`config.mk`:
```
export PLATFORM = asap7
export DESIGN_NAME = iq_envelope_flat
export DESIGN_NICKNAME = d
export VERILOG_FILES = /design/src/rtl/iq_envelope_if.sv /design/src/rtl/iq_envelope.sv /design/src/flat_wrapper.sv
export SDC_FILE = /design/constraint.sdc
export NUM_CORES = 1
export LEC_CHECK = 0
export ABC_CLOCK_PERIOD_IN_PS = 840
export BUFFER_PORTS_ARGS = -buffer_cell BUFx2_ASAP7_75t_R
export CORE_MARGIN = 3
export CORE_UTILIZATION = 62
export CORNER = WC
export DETAILED_ROUTE_END_ITERATION = 8
export GPL_ROUTABILITY_DRIVEN = 1
export PLACE_DENSITY_LB_ADDON = 0.12
export SYNTH_ARGS = -nofsm -noshare
export SYNTH_HDL_FRONTEND = slang
export SYNTH_SLANG_ARGS = --single-unit
```
`constraint.sdc`:
```
# times in ps, capacitances in fF
create_clock -name clk -period 840 [get_ports clk]
set_input_delay 84 -clock clk [delete_from_list [all_inputs] [get_ports clk]]
set_output_delay 84 -clock clk [all_outputs]
set_load 1 [all_outputs]
```
`src/rtl/iq_envelope_if.sv`:
```
// I/Q sample in, envelope amplitude out. The envelope block is the slave; the
// sample source and the downstream limiter together form the master side.
interface iq_envelope_if;
  logic               in_valid;
  logic signed [15:0] in_i;
  logic signed [15:0] in_q;
  logic        [15:0] amplitude;
  logic               valid;

  modport master (
    output in_valid, in_i, in_q,
    input  amplitude, valid
  );

  modport slave (
    input  in_valid, in_i, in_q,
    output amplitude, valid
  );
endinterface

```
`src/rtl/iq_envelope.sv`:
```
// iq_envelope: alpha-max-beta-min magnitude estimate of signed I/Q pairs,
// followed by a peak-hold/decay envelope tracker. Four register stages from
// in_valid to valid; one sample accepted per clock, no backpressure.
// Optional feature macro: IQ_ENVELOPE_HOLD_EN builds the HOLD state and its
// sample counter. Without it a new peak goes straight to DECAY and
// HOLD_SAMPLES has no effect.
module iq_envelope #(
  parameter int unsigned HOLD_SAMPLES = 64,
  parameter int unsigned DECAY_SHIFT  = 6
) (
  input  logic         clk,
  input  logic         rst,
  iq_envelope_if.slave bus
);

  // Reject out-of-range configuration at elaboration.
  if (HOLD_SAMPLES > 32'd65535 || DECAY_SHIFT < 32'd1 || DECAY_SHIFT > 32'd15) begin : g_param_check
    $error("iq_envelope: HOLD_SAMPLES must be 0..65535 and DECAY_SHIFT 1..15");
  end

  typedef enum logic [1:0] {
    IDLE,
`ifdef IQ_ENVELOPE_HOLD_EN
    HOLD,
`endif
    DECAY
  } state_t;

  logic        v1, v2, v3;
  logic [15:0] abs_i, abs_q;
  logic [15:0] a1, b1;
  logic [15:0] mx2, mn2;
  logic [16:0] mag_sum;
  logic [16:0] mag3;

  state_t      state, state_n;
  logic [15:0] env, env_n;
  logic [15:0] step;
  logic        peak;
  logic        valid_r;
`ifdef IQ_ENVELOPE_HOLD_EN
  logic [15:0] hold_cnt, hold_n;
`endif

  // Two's-complement magnitude; -32768 maps to 32768 in the unsigned result.
  always_comb begin
    abs_i = bus.in_i[15] ? (~bus.in_i + 16'd1) : bus.in_i;
    abs_q = bus.in_q[15] ? (~bus.in_q + 16'd1) : bus.in_q;
  end

  // Stage 1: register absolute values.
  always_ff @(posedge clk or posedge rst) begin
    if (rst) begin
      v1 <= 1'b0;
      a1 <= '0;
      b1 <= '0;
    end else begin
      v1 <= bus.in_valid;
      a1 <= abs_i;
      b1 <= abs_q;
    end
  end

  // Stage 2: sort into larger and smaller component.
  always_ff @(posedge clk or posedge rst) begin
    if (rst) begin
      v2  <= 1'b0;
      mx2 <= '0;
      mn2 <= '0;
    end else begin
      v2  <= v1;
      mx2 <= (a1 >= b1) ? a1 : b1;
      mn2 <= (a1 >= b1) ? b1 : a1;
    end
  end

  // Magnitude estimate mx + mn/2 - mx/16; peaks at 47104 so 17 bits never wrap.
  always_comb begin
    mag_sum = {1'b0, mx2} + {2'b00, mn2[15:1]} - {5'b00000, mx2[15:4]};
  end

  // Stage 3: register the magnitude.
  always_ff @(posedge clk or posedge rst) begin
    if (rst) begin
      v3   <= 1'b0;
      mag3 <= '0;
    end else begin
      v3   <= v2;
      mag3 <= mag_sum;
    end
  end

  // Envelope next-state: a non-zero sample at or above env restarts the peak;
  // otherwise hold, decay or stay idle. Updates only on a stage-3 sample.
  always_comb begin
    state_n = state;
    env_n   = env;
`ifdef IQ_ENVELOPE_HOLD_EN
    hold_n  = hold_cnt;
`endif
    step = env >> DECAY_SHIFT;
    if (step == '0) step = 16'd1;
    peak = (mag3 != '0) && (mag3 >= {1'b0, env});
    if (v3) begin
      if (peak) begin
        env_n = mag3[15:0];
`ifdef IQ_ENVELOPE_HOLD_EN
        hold_n  = 16'(HOLD_SAMPLES);
        state_n = (HOLD_SAMPLES == 0) ? DECAY : HOLD;
`else
        state_n = DECAY;
`endif
      end else begin
        case (state)
`ifdef IQ_ENVELOPE_HOLD_EN
          HOLD: begin
            hold_n = hold_cnt - 16'd1;
            if (hold_n == '0) state_n = DECAY;
          end
`endif
          DECAY: begin
            env_n = env - step;
            if (env_n == '0) state_n = IDLE;
          end
          default: ;
        endcase
      end
    end
  end

  // Stage 4: envelope state, which is also the registered amplitude output.
  always_ff @(posedge clk or posedge rst) begin
    if (rst) begin
      state    <= IDLE;
      env      <= '0;
      valid_r  <= 1'b0;
`ifdef IQ_ENVELOPE_HOLD_EN
      hold_cnt <= '0;
`endif
    end else begin
      state    <= state_n;
      env      <= env_n;
      valid_r  <= v3;
`ifdef IQ_ENVELOPE_HOLD_EN
      hold_cnt <= hold_n;
`endif
    end
  end

  assign bus.amplitude = env;
  assign bus.valid     = valid_r;

endmodule

```
`src/flat_wrapper.sv`:
```
// flat-port wrapper written by rule: the top's interface ports become plain ports
module iq_envelope_flat 
#(
  parameter int unsigned HOLD_SAMPLES = 64,
  parameter int unsigned DECAY_SHIFT  = 6
)
  (clk, rst, bus_in_valid, bus_in_i, bus_in_q, bus_amplitude, bus_valid);
  iq_envelope_if bus_i ();
  input  logic clk;
  input  logic rst;
  input wire logic [$bits(bus_i.in_valid)-1:0] bus_in_valid;
  input wire logic [$bits(bus_i.in_i)-1:0] bus_in_i;
  input wire logic [$bits(bus_i.in_q)-1:0] bus_in_q;
  output wire logic [$bits(bus_i.amplitude)-1:0] bus_amplitude;
  output wire logic [$bits(bus_i.valid)-1:0] bus_valid;
  assign bus_i.in_valid = bus_in_valid;
  assign bus_i.in_i = bus_in_i;
  assign bus_i.in_q = bus_in_q;
  assign bus_amplitude = bus_i.amplitude;
  assign bus_valid = bus_i.valid;
  iq_envelope #(.HOLD_SAMPLES(HOLD_SAMPLES), .DECAY_SHIFT(DECAY_SHIFT)) u_core (.clk(clk), .rst(rst), .bus(bus_i));
endmodule
```
=== Word level (Yosys, flattened, before mapping) ===
Index checks and enable logic that the tools add are counted.

* Output and inout bits: 17
* Bits of input ports: 35
* Flip-flop bits (word level): 103
* Word-level logic and storage cells: 39

* $add $sub $neg: 5
* Multiplexer cells: 10
* Reduce and logical (&&, ||, !) cells: 8
* Eq/ne operators: 1
* Order comparisons: 2
* Bitwise gates (word level): 2

{| class="wikitable"
|+ Operators with widths
! kind !! count
|-
| 2-to-1 mux 16 bit || 6
|-
| adder 16 x 1 -> 16 bit, second input constant || 2
|-
| zero test 16 bit || 2
|-
| NOT 16 bit || 2
|-
| adder 16 x 15 -> 17 bit || 1
|-
| >= comparator 17 x 16 -> 1 bit || 1
|-
| nonzero test 17 bit || 1
|-
| subtractor 17 x 12 -> 17 bit || 1
|-
| >= comparator 16 bit || 1
|-
| subtractor 16 bit || 1
|-
| 2-to-1 mux 10 bit || 1
|-
| 2-to-1 mux 2 bit || 3
|-
| nonzero test 2 bit || 2
|-
| AND reduction 3 bit || 1
|-
| equality test 2 x 1 -> 1 bit, second input constant || 1
|-
| AND reduction 2 bit || 1
|-
| logical AND 1 bit || 1
|}

=== Longest topological paths before layout ===
Gate-level depths: netlist of the first run.

* Depth in word-level cells: 7
* Gate-level depth with buffers: 13
* Depth with buffers taken out: 13

=== Worst setup path before layout of the first run ===
No wires, ideal clock.

* Path kind: register to register
* From: reg u_core.mx2[12]
* To: reg u_core.mag3[16]
* Cell stages (with the launch flop): 12
* Data arrival time: 719.3 ps
* Library setup time: 39.4 ps
* Path buffers: 0
* Required time: 800.6 ps
* Path slack: 81.2 ps
* Period minus slack after synthesis: 758.8 ps
* Path through: DFFASRHQNx1 INVx1 FAx1 XNOR2x2 OR3x1 OR4x1 AO221x1 AO31x2 MAJx2 AO22x1 AO221x1 AOI21x1

* Cells in the longest elaborated chain, start to end: 2

{| class="wikitable"
|+ RTL lines
! item !! RTL line !! source
|-
| start: declaration || iq_envelope.sv:32 || <nowiki>logic [15:0] mx2, mn2;</nowiki>
|-
| start signal: assignment || iq_envelope.sv:72 || <nowiki>mx2 <= (a1 >= b1) ? a1 : b1;</nowiki>
|-
| adder 16 x 15 -> 17 bit || iq_envelope.sv:79 || <nowiki>mag_sum = {1'b0, mx2} + {2'b00, mn2[15:1]} - {5'b00000, mx2[15:4]};</nowiki>
|-
| subtractor 17 x 12 -> 17 bit * || iq_envelope.sv:79 ||
|-
| named net u_core.mag_sum[16] || iq_envelope.sv:33 || <nowiki>logic [16:0] mag_sum;</nowiki>
|-
| end signal: assignment || iq_envelope.sv:89 || <nowiki>mag3 <= mag_sum;</nowiki>
|-
| end: declaration || iq_envelope.sv:34 || <nowiki>logic [16:0] mag3;</nowiki>
|}

Mark *: on every way through the listed nets, which the timed path passes. The rest lies on a longest branch.
A chain may end at the register's enable or synchronous reset.

=== Final worst setup path of the first run ===
* From: reg u_core.mx2[8]
* To: reg u_core.mag3[16]

The elaborated chain is that of the path after synthesis.

==> flow_metrics.py, run 1 <==
metrics = {
    "timing": {
        "setup_slack_ps": 38.2,
        "final.setup_skew_ps": 8.52,
        "period_share": 0.954,
        "rsz0062_at_grt": "no",
        "slew_violations": 0,
        "maxSlewHeadroom": 0.144,
        "hold_viol_final": 0,
        "worst_pin_slew_ps": 274,
        "finalCriticalPeriod_ps": 802,
        "finalSetupTns_ps": 0,
        "setup_viol": 0,
        "clock.fmax_mhz": 1250,
    },
    "cts": {
        "clock-sinks": 101,
        "postCtsSetupRepairBufs": 0,
        "ctsResizeCount": 0,
        "clkTransAtPathRegs_ps": 47,
        "clk_latency_ps": 99,
        "cts_made_buffers": 9,
        "cts_root_buf": "BUFx4",
        "ctsLongestPathBuffers": 2,
        "cts_hold_buf": 3,
        "cts_tree": "done",
        "htreeDepth": 3,
    },
    "min_path": {
        "hp-class": "in2reg",
    },
    "cells_and_area": {
        "area_delta_synth_final_pct": 10.7,
        "nNetsFinal": 970,
        "final_area_um2": 123,
        "final_cell_mix": "DFFASRHQNx1, TIEHIx1, AND3x1, BUFx2, INVx1",
        "final_util": 0.710,
        "antenna_cells": 0,
        "drive_gt1_frac": 0.334,
    },
    "floorplan": {
        "die_h_um": 19.4,
        "initial_core_util": 0.641,
        "die_area_um2": 375,
        "rows": 48,
        "pin_count": 52,
        "core-area_um2": 173,
        "fp.dieW_um": 19.4,
    },
    "worst_setup_path": {
        "max_stage_delay_ps": 215,
        "regToRegSetupSlack_ps": 38,
        "crit_family": "adder cells",
        "crit_fanout": 9,
        "cp-end-kind": "flop",
        "critPathKind": "reg2reg",
        "cpMaxStageDelayCell": "FAx1",
        "cp.required_ps": 907,
        "setup.worst_path.start_class": "flop",
        "crit_buf_inv": 0,
        "cp.arrival_ps": 869,
        "crit_chain": "FAx1, XNOR2x2, OR3x1, OR4x1, AO221x1, AO31x2, MAJx2, AO22x1, AO221x1, AOI21x1",
        "crit_top_cell": "AO221x1",
    },
    "synthesis": {
        "synthAdderAreaFrac": 0.0405,
        "yosysWarnings": 1,
        "synth_top_cell_by_area": "DFFASRHQNx1",
        "synth_top_area_frac": 0.345,
        "synth_comb_area_leader": "compound AO/OA/AOI/OAI gates",
        "synth_compound_area_frac": 0.265,
        "synth_area_leaders": "DFFASRHQNx1, XNOR2x2, AND3x1",
        "synth_area_um2": 111,
        "seq_area_frac_synth": 0.345,
        "synthDistinctLibCells": 43,
        "async_reset_ff_frac": 1.00,
        "synth_area_per_cell_um2": 0.143,
        "yosys.area_share.simple": 0.179,
        "synth_xor_area_frac": 0.116,
        "ys.flop_type": "DFFASRHQNx1",
        "syn_inst": 773,
        "ys_ff_latch": 101,
    },
    "route": {
        "drtIter0Drc": 173,
        "first_pass_iters": 4,
        "vias": 7673,
        "vias_per_cell": 7.50,
        "ant_nets": 0,
        "wire_per_inst_um": 1.95,
        "drt_wl_total_mm": 2.00,
        "route.detailed.drc": 0,
    },
    "run": {
        "maxCapViolCount": 0,
    },
    "place": {
        "dp_hpwl_mm": 1.65,
        "gp_congestion": 0.605,
        "placed_area_um2": 120,
        "place_ws_ps": 45.5,
        "portBuffers": 51,
    },
    "grt": {
        "grt_pass1_vias": 7219,
        "grt_first_pass_wirelength_mm": 3.33,
        "grt_max_degree": 71,
        "gr-usage-all-layers": 0.0657,
        "grt-ovfl-total": 0,
    },
    "power": {
        "worst_ir_drop_vdd_mv": 2.75,
        "p_leak_nw": 1030,
        "power_uw": 866,
        "power.density_nw_per_um2": 7060,
    },
    "status": {
        "status": "completed",
    },
}
==> worst reg2reg max path, stage by stage, from the launching register on <==
cell	delay, ps
DFFASRHQNx1	114
FAx1	216
XNOR2x2	74
OR3x1	47
OR4x1	67
AO221x1	51
AO31x2	39
MAJx2	43
AO22x1	50
AO221x1	55
AOI21x1	18
==> cell usage after synthesis, types with 2 or more instances <==
| master | n |
|---|---|
| AOI21x1 | 37 |
| AO31x2 | 4 |
| OR5x1 | 2 |
| XOR2x2 | 20 |
| OR4x2 | 4 |
| DFFASRHQNx1 | 101 |
| INVx3 | 2 |
| OR4x1 | 4 |
| AO32x1 | 3 |
| OA211x2 | 14 |
| BUFx3 | 8 |
| AO221x1 | 33 |
| FAx1 | 13 |
| OAI22x1 | 6 |
| AND2x2 | 27 |
| INVx2 | 8 |
| NOR2x1 | 9 |
| OA222x2 | 3 |
| XNOR2x2 | 60 |
| AND3x1 | 72 |
| NAND3x1 | 2 |
| AND4x1 | 6 |
| AOI211x1 | 3 |
| MAJx2 | 14 |
| AO22x1 | 19 |
| NAND2x1 | 48 |
| INVx1 | 64 |
| OA21x2 | 34 |
| OR3x1 | 23 |
| AOI221x1 | 5 |
| OAI21x1 | 9 |
| OR2x2 | 17 |
| AOI22x1 | 3 |
| BUFx2 | 26 |
| NOR3x1 | 3 |
| OA22x2 | 8 |
| AO211x2 | 3 |
| AO21x1 | 51 |
==> layer usage <==
layer | vias to the layer above | track usage | share of wire | wire [um]
M1 | 2930 | - | - | -
M2 | 4247 | 0.119 | 0.30 | 595
M3 | 442 | 0.154 | 0.56 | 1120
M4 | 54 | 0.0241 | 0.11 | 224
M5 | 0 | 0.0190 | 0.030 | 59
M6 | 0 | 0 | 0 | 0
M7 | - | 0 | 0 | 0
==> power by group <==
part	internal (mW)	switching (mW)
Combinational	0.331	0.287
Clock	0.0224	0.0387
Sequential	0.152	0.0341
Total	0.505	0.360
==> final cells by class <==
type                       count  area, um^2
clock buffer                  10        1.09
clock inverter                 6       0.875
fill                         903        50.2
inverter                      74        3.46
multi-input combinational    563        66.5
sequential                   101        38.3
tap                           96        2.80
tie                          101        4.42
timing repair buffer          72        5.25
==> flip-flops by register name, indices dropped and copies added (netlist names) <==
| signal | flops |
|---|---|
| u_core.a1 | 16 |
| u_core.b1 | 16 |
| u_core.bus.amplitude | 16 |
| u_core.bus.valid | 1 |
| u_core.mag3 | 17 |
| u_core.mn2 | 15 |
| u_core.mx2 | 16 |
| u_core.state | 1 |
| u_core.v1 | 1 |
| u_core.v2 | 1 |
| u_core.v3 | 1 |
==> through the flow <==
stage / hold WS, ps / instances
6_report: 8.56 / 1023
5_1_grt: 1.48 / 1023
4_1_cts: 1.88 / 1022
3_5_place_dp: 71.0 / 1003
3_3_place_gp: 69.2 / 1003
2_1_floorplan: 65.1 / 873
==> cells by family after synthesis <==
family,count (synthesis)
AOI/OAI and AO/OA,238
xor gates and xnor gates,80
adders and majority gates,27
buffers and inverters,108
DFF,101
other,1
and+or+nand+nor,218
==> path summary, 6_finish.rpt <==
kind                          startpoint         endpoint  cells after the start
setup / recovery           u_core.mx2[8]  u_core.mag3[16]                     10
hold / removal              bus_in_q[14]    u_core.b1[15]                      3
setup reg to reg           u_core.mx2[8]  u_core.mag3[16]                     10
hold reg to reg                u_core.v1        u_core.v2                      1
max in group asynchronous            rst     u_core.b1[3]                      3
min in group asynchronous            rst   u_core.mx2[14]                      2
Note: power is estimated with default switching activity, not from simulation.
==> run 2: changes to the inputs <==
CORE_UTILIZATION = 61   (was 62)
==> run 2 against run 1 <==
- clock power fell by 8.5%
- wire length rose by 1.3%
- clock skew fell by 0.29 ps
- power fell by 0.42%
- hold slack got worse by 0.76 ps
- highest routed layer unchanged
==> flow_metrics.py, run 2 (synthesis gave the netlist of run 1 again) <==
metrics = {
    "route": {
        "first_pass_iters": 4,
        "drt_wl_total_mm": 2.03,
        "route.detailed.drc": 0,
        "drtIter0Drc": 175,
        "vias_per_cell": 7.43,
        "vias": 7601,
        "ant_nets": 0,
        "wire_per_inst_um": 1.98,
    },
    "place": {
        "portBuffers": 51,
        "gp_congestion": 0.601,
        "dp_hpwl_mm": 1.65,
        "place_ws_ps": 40.5,
    },
    "cells_and_area": {
        "register_area_um2": 38.3,
        "drive_gt1_frac": 0.333,
        "final_cell_mix": "DFFASRHQNx1, TIEHIx1, AND3x1",
        "fillers": 926,
        "nNetsFinal": 969,
        "top_register": "u_core.mag3",
        "multi_input_area_um2": 66.5,
        "antenna_cells": 0,
        "largest_reg_flops": 17,
        "area_delta_synth_final_pct": 10.3,
    },
    "grt": {
        "grt_max_degree": 71,
        "gr-usage-all-layers": 0.0646,
        "grt-ovfl-total": 0,
        "grt_pass1_vias": 7308,
        "grt_first_pass_wirelength_mm": 3.38,
    },
    "floorplan": {
        "rows": 49,
        "fp.dieW_um": 19.5,
        "core-area_um2": 178,
        "initial_core_util": 0.623,
        "die_area_um2": 379,
        "die_h_um": 19.5,
        "pin_count": 52,
    },
    "timing": {
        "final.setup_skew_ps": 8.23,
        "slew_violations": 0,
        "setup_viol": 0,
        "finalCriticalPeriod_ps": 804,
        "hold_viol_final": 0,
        "hold_slack_ps": 7.80,
        "clock.fmax_mhz": 1240,
        "finalSetupTns_ps": 0,
        "rsz0062_at_grt": "no",
        "maxSlewHeadroom": 0.139,
        "worst_pin_slew_ps": 276,
        "period_share": 0.958,
        "setup_slack_ps": 35.7,
    },
    "worst_setup_path": {
        "cpMaxStageDelayCell": "FAx1",
        "crit_top_cell": "AO221x1",
        "cp-end-kind": "flop",
        "crit_family": "adder cells",
        "critPathKind": "reg2reg",
        "crit_buf_inv": 0,
        "crit_fanout": 9,
        "crit_chain": "FAx1, XNOR2x2, OR3x1, OR4x1, AO221x1, AO31x2, MAJx2, AO22x1, AO221x1, AOI21x1",
        "cp.required_ps": 905,
        "setup.worst_path.start_class": "flop",
        "cp.arrival_ps": 870,
        "max_stage_delay_ps": 220,
    },
    "cts": {
        "htreeDepth": 3,
        "ctsResizeCount": 0,
        "clock-sinks": 101,
        "cts_made_buffers": 9,
        "clk_latency_ps": 98,
        "clkTransAtPathRegs_ps": 42,
        "ctsLongestPathBuffers": 2,
        "cts_tree": "done",
        "cts_root_buf": "BUFx4",
    },
    "run": {
        "maxCapViolCount": 0,
    },
    "min_path": {
        "hp-class": "in2reg",
    },
    "power": {
        "worst_ir_drop_vdd_mv": 2.47,
        "power.density_nw_per_um2": 7060,
        "power_uw": 863,
        "p_leak_nw": 1030,
    },
    "status": {
        "status": "completed",
    },
}
## run 2: cell types whose count changed in the layout (fill, tap and decap cells not counted), sizes merged
cell,before,now
BUF,82,81
CKINVDC,1,0
## run 2: timing repair
item,CTS,global route
hold buffers,3,0
setup buffers,0,0
hold endpoints to repair,3,0
## run 2: report_power, final
part	switching, mW	total, mW	internal (mW)	leakage, nW
Clock	0.0351	0.0559	0.0208	25.2
Sequential	0.0341	0.186	0.152	249
Combinational	0.289	0.621	0.331	751
Total	0.358	0.863	0.504	1030
## run 2: path summary, 6_finish.rpt
path                               start         endpoint  slack, ps  cells past startpoint
max                        u_core.mx2[8]  u_core.mag3[16]         36                     10
min                         bus_in_valid        u_core.v1          8                      2
max reg2reg                u_core.mx2[8]  u_core.mag3[16]         36                     10
min reg2reg                    u_core.v1        u_core.v2         68                      1
max in group asynchronous            rst     u_core.b1[3]        598                      3
min in group asynchronous            rst   u_core.mx2[15]         36                      2
## run 2: cell type report
| class | instances | area share |
|---|---|---|
| Timing Repair Buffer | 71 | 0.0423 |
| Tie cell | 101 | 0.0361 |
| Tap cell | 98 | 0.0234 |
| Clock buffer | 10 | 0.00895 |
| Inverter | 74 | 0.0283 |
| Multi-Input combinational cell | 563 | 0.544 |
| Sequential cell | 101 | 0.313 |
| Clock inverter | 5 | 0.00358 |
## run 2: metrics by stage
step,util,instance area [um^2],cells
2_1_floorplan,-,115,873
3_3_place_gp,0.677,120,1005
3_5_place_dp,0.677,120,1005
4_1_cts,0.687,122,1023
5_1_grt,0.687,122,1023
6_report,0.687,122,1023
## run 2: layer usage
metal / vias up / routed length [um] / global-route usage
M5: 0 / 59 / 0.0195
M7: - / 0 / 0
M3: 361 / 1130 / 0.149
M1: 2927 / - / -
M2: 4266 / 632 / 0.118
M6: 0 / 0 / 0
M4: 47 / 199 / 0.0237
==> run 3: changes to the inputs <==
ABC_AREA = 1   (was not set)
SKIP_LAST_GASP = 1   (was not set)
==> run 3 against run 2 <==
- via count shrank 12%
- hold slack improved by 6.2 ps
- sequential share of layout area shrank 0.33 points
- non-clock buffer count decreased by 6
- clock skew increased by 0.93 ps
- cell count up 6.3%
- maximum frequency is 15% higher
- largest cell class unchanged
- largest power group unchanged
- highest routed layer unchanged
==> flow_metrics.py, run 3 <==
metrics = {
    "status": {
        "status": "completed",
    },
    "timing": {
        "finalCriticalPeriod_ps": 697,
        "rsz0062_at_grt": "no",
        "slew_violations": 0,
        "hold_viol_final": 0,
        "setup_slack_ps": 143,
        "clock.fmax_mhz": 1430,
        "final.setup_skew_ps": 9.15,
        "setup_viol": 0,
        "maxSlewHeadroom": 0.165,
        "finalSetupTns_ps": 0,
        "period_share": 0.830,
        "worst_pin_slew_ps": 267,
    },
    "floorplan": {
        "core-area_um2": 179,
        "die_area_um2": 383,
        "rows": 49,
        "initial_core_util": 0.630,
        "die_h_um": 19.6,
        "pin_count": 52,
        "fp.dieW_um": 19.6,
    },
    "synthesis": {
        "yosysWarnings": 1,
        "ys.flop_type": "DFFASRHQNx1",
        "seq_area_frac_synth": 0.341,
        "ys_ff_latch": 101,
        "synth_comb_area_leader": "simple AND/OR/NAND/NOR gates",
        "synth_area_leaders": "DFFASRHQNx1, NAND2x1, NOR2x1",
        "synth.most_common_cell": "INVx1",
        "syn_inst": 840,
        "synth_top_cell_by_area": "DFFASRHQNx1",
        "synth_compound_area_frac": 0.173,
        "synth_top_area_frac": 0.341,
        "synth_common_cells": "INVx1, DFFASRHQNx1, NAND2x1, NOR2x1, OAI21x1",
        "synth_area_um2": 112,
        "async_reset_ff_frac": 1.00,
        "synth_xor_area_frac": 0.107,
        "synthDistinctLibCells": 41,
        "yosys.area_share.simple": 0.249,
        "synthAdderAreaFrac": 0.0399,
        "synth_area_per_cell_um2": 0.134,
    },
    "route": {
        "wire_per_inst_um": 1.64,
        "route.detailed.drc": 0,
        "drt_wl_total_mm": 1.78,
        "ant_nets": 0,
        "first_pass_iters": 3,
        "vias_per_cell": 6.18,
        "vias": 6715,
        "drtIter0Drc": 75,
    },
    "cells_and_area": {
        "final_cell_mix": "INVx1, DFFASRHQNx1, TIEHIx1",
        "final_common_cell": "INVx1",
        "final_util": 0.692,
        "fillers": 1034,
        "drive_gt1_frac": 0.228,
        "final_area_um2": 124,
        "multi_input_area_um2": 64.0,
        "largest_reg_flops": 17,
        "top_register": "u_core.mag3",
        "antenna_cells": 0,
        "area_delta_synth_final_pct": 9.84,
        "nNetsFinal": 1032,
        "register_area_um2": 38.3,
    },
    "cts": {
        "htreeDepth": 3,
        "cts_made_buffers": 9,
        "ctsResizeCount": 0,
        "clk_latency_ps": 100,
        "cts_root_buf": "BUFx4",
        "ctsLongestPathBuffers": 2,
        "clkTransAtPathRegs_ps": 48,
        "clock-sinks": 101,
        "cts_tree": "done",
    },
    "grt": {
        "gr-usage-all-layers": 0.0572,
        "grt_pass1_vias": 6489,
        "grt_first_pass_wirelength_mm": 2.95,
        "grt_max_degree": 71,
        "grt-ovfl-total": 0,
    },
    "power": {
        "power_uw": 818,
        "power.density_nw_per_um2": 6620,
        "p_leak_nw": 991,
        "worst_ir_drop_vdd_mv": 2.11,
    },
    "worst_setup_path": {
        "cp.arrival_ps": 767,
        "cp.required_ps": 910,
        "worstRegToRegCells": 15,
        "cp-end-kind": "flop",
        "critPathKind": "reg2reg",
        "setup.worst_path.start_class": "flop",
        "crit_fanout": 6,
    },
    "min_path": {
        "whs_path_depth": 2,
        "hp-class": "in2reg",
    },
    "place": {
        "place_ws_ps": 151,
        "placed_area_um2": 121,
        "dp_hpwl_mm": 1.51,
        "gp_congestion": 0.577,
        "portBuffers": 51,
    },
    "run": {
        "maxCapViolCount": 0,
    },
}
run 3: repair_timing:
action,CTS,global route
setup buffers,0,0
hold buffers,3,1
hold endpoints to repair,3,1
run 3: routing by layer:
layer	GRT usage	up-vias	wire, um
M7	0	-	0
M6	0	0	0
M5	0.0145	0	32
M4	0.0214	20	160
M3	0.133	216	992
M2	0.106	3694	593
M1	-	2785	-
run 3: metrics by stage:
| step | hold slack (ps) | instances |
|---|---|---|
| 3_5_place_dp | 68.5 | 1067 |
| 5_1_grt | 4.31 | 1087 |
| 4_1_cts | 0.325 | 1086 |
| 3_3_place_gp | 67.7 | 1067 |
| 6_report | 14.0 | 1087 |
| 2_1_floorplan | 65.1 | 940 |
run 3: path summary, 6_finish.rpt:
path	from	to	slack, ps
max	u_core.bus.amplitude[8]	u_core.state[0]	143
min	bus_in_i[0]	u_core.a1[0]	14
max reg2reg	u_core.bus.amplitude[8]	u_core.state[0]	143
min reg2reg	u_core.v1	u_core.v2	67
max in group asynchronous	rst	u_core.a1[4]	614
min in group asynchronous	rst	u_core.bus.amplitude[13]	24
run 3: critical path, stage by stage (launching register included):
cell	delay, ps
DFFASRHQNx1	152
AND2x2	59
INVx1	17
NOR2x1	18
AOI21x1	43
NOR2x1	40
FAx1	69
INVx1	40
OA21x2	44
XNOR2x2	48
NOR2x1	22
NAND3x1	27
NOR3x1	28
NAND3x1	24
OAI21x1	20
NAND2x1	18
run 3: layout make-up:
class / count / share of cell area
multi-input cells: 555 / 0.518
well taps: 98 / 0.0231
clock inverters: 6 / 0.00767
inverters: 151 / 0.0576
clock buffers: 10 / 0.00909
flip-flops and latches: 101 / 0.310
repair buffers: 65 / 0.0388
tie cells: 101 / 0.0358
run 3: cells by family (layout without fill, tap and decap cells):
logic type	count (synthesis)	count (layout)
flops	101	101
compound gates	175	175
other cells	1	101
buf+inv	183	232
xor+xnor	75	75
fa+ha+maj	27	27
simple gates	278	278
run 3: report_power, final:
group          total, mW  switching, mW  leakage, nW  internal (mW)
logic              0.563          0.303          712          0.260
clock network     0.0649         0.0410         32.7         0.0239
registers          0.190         0.0422          246          0.148
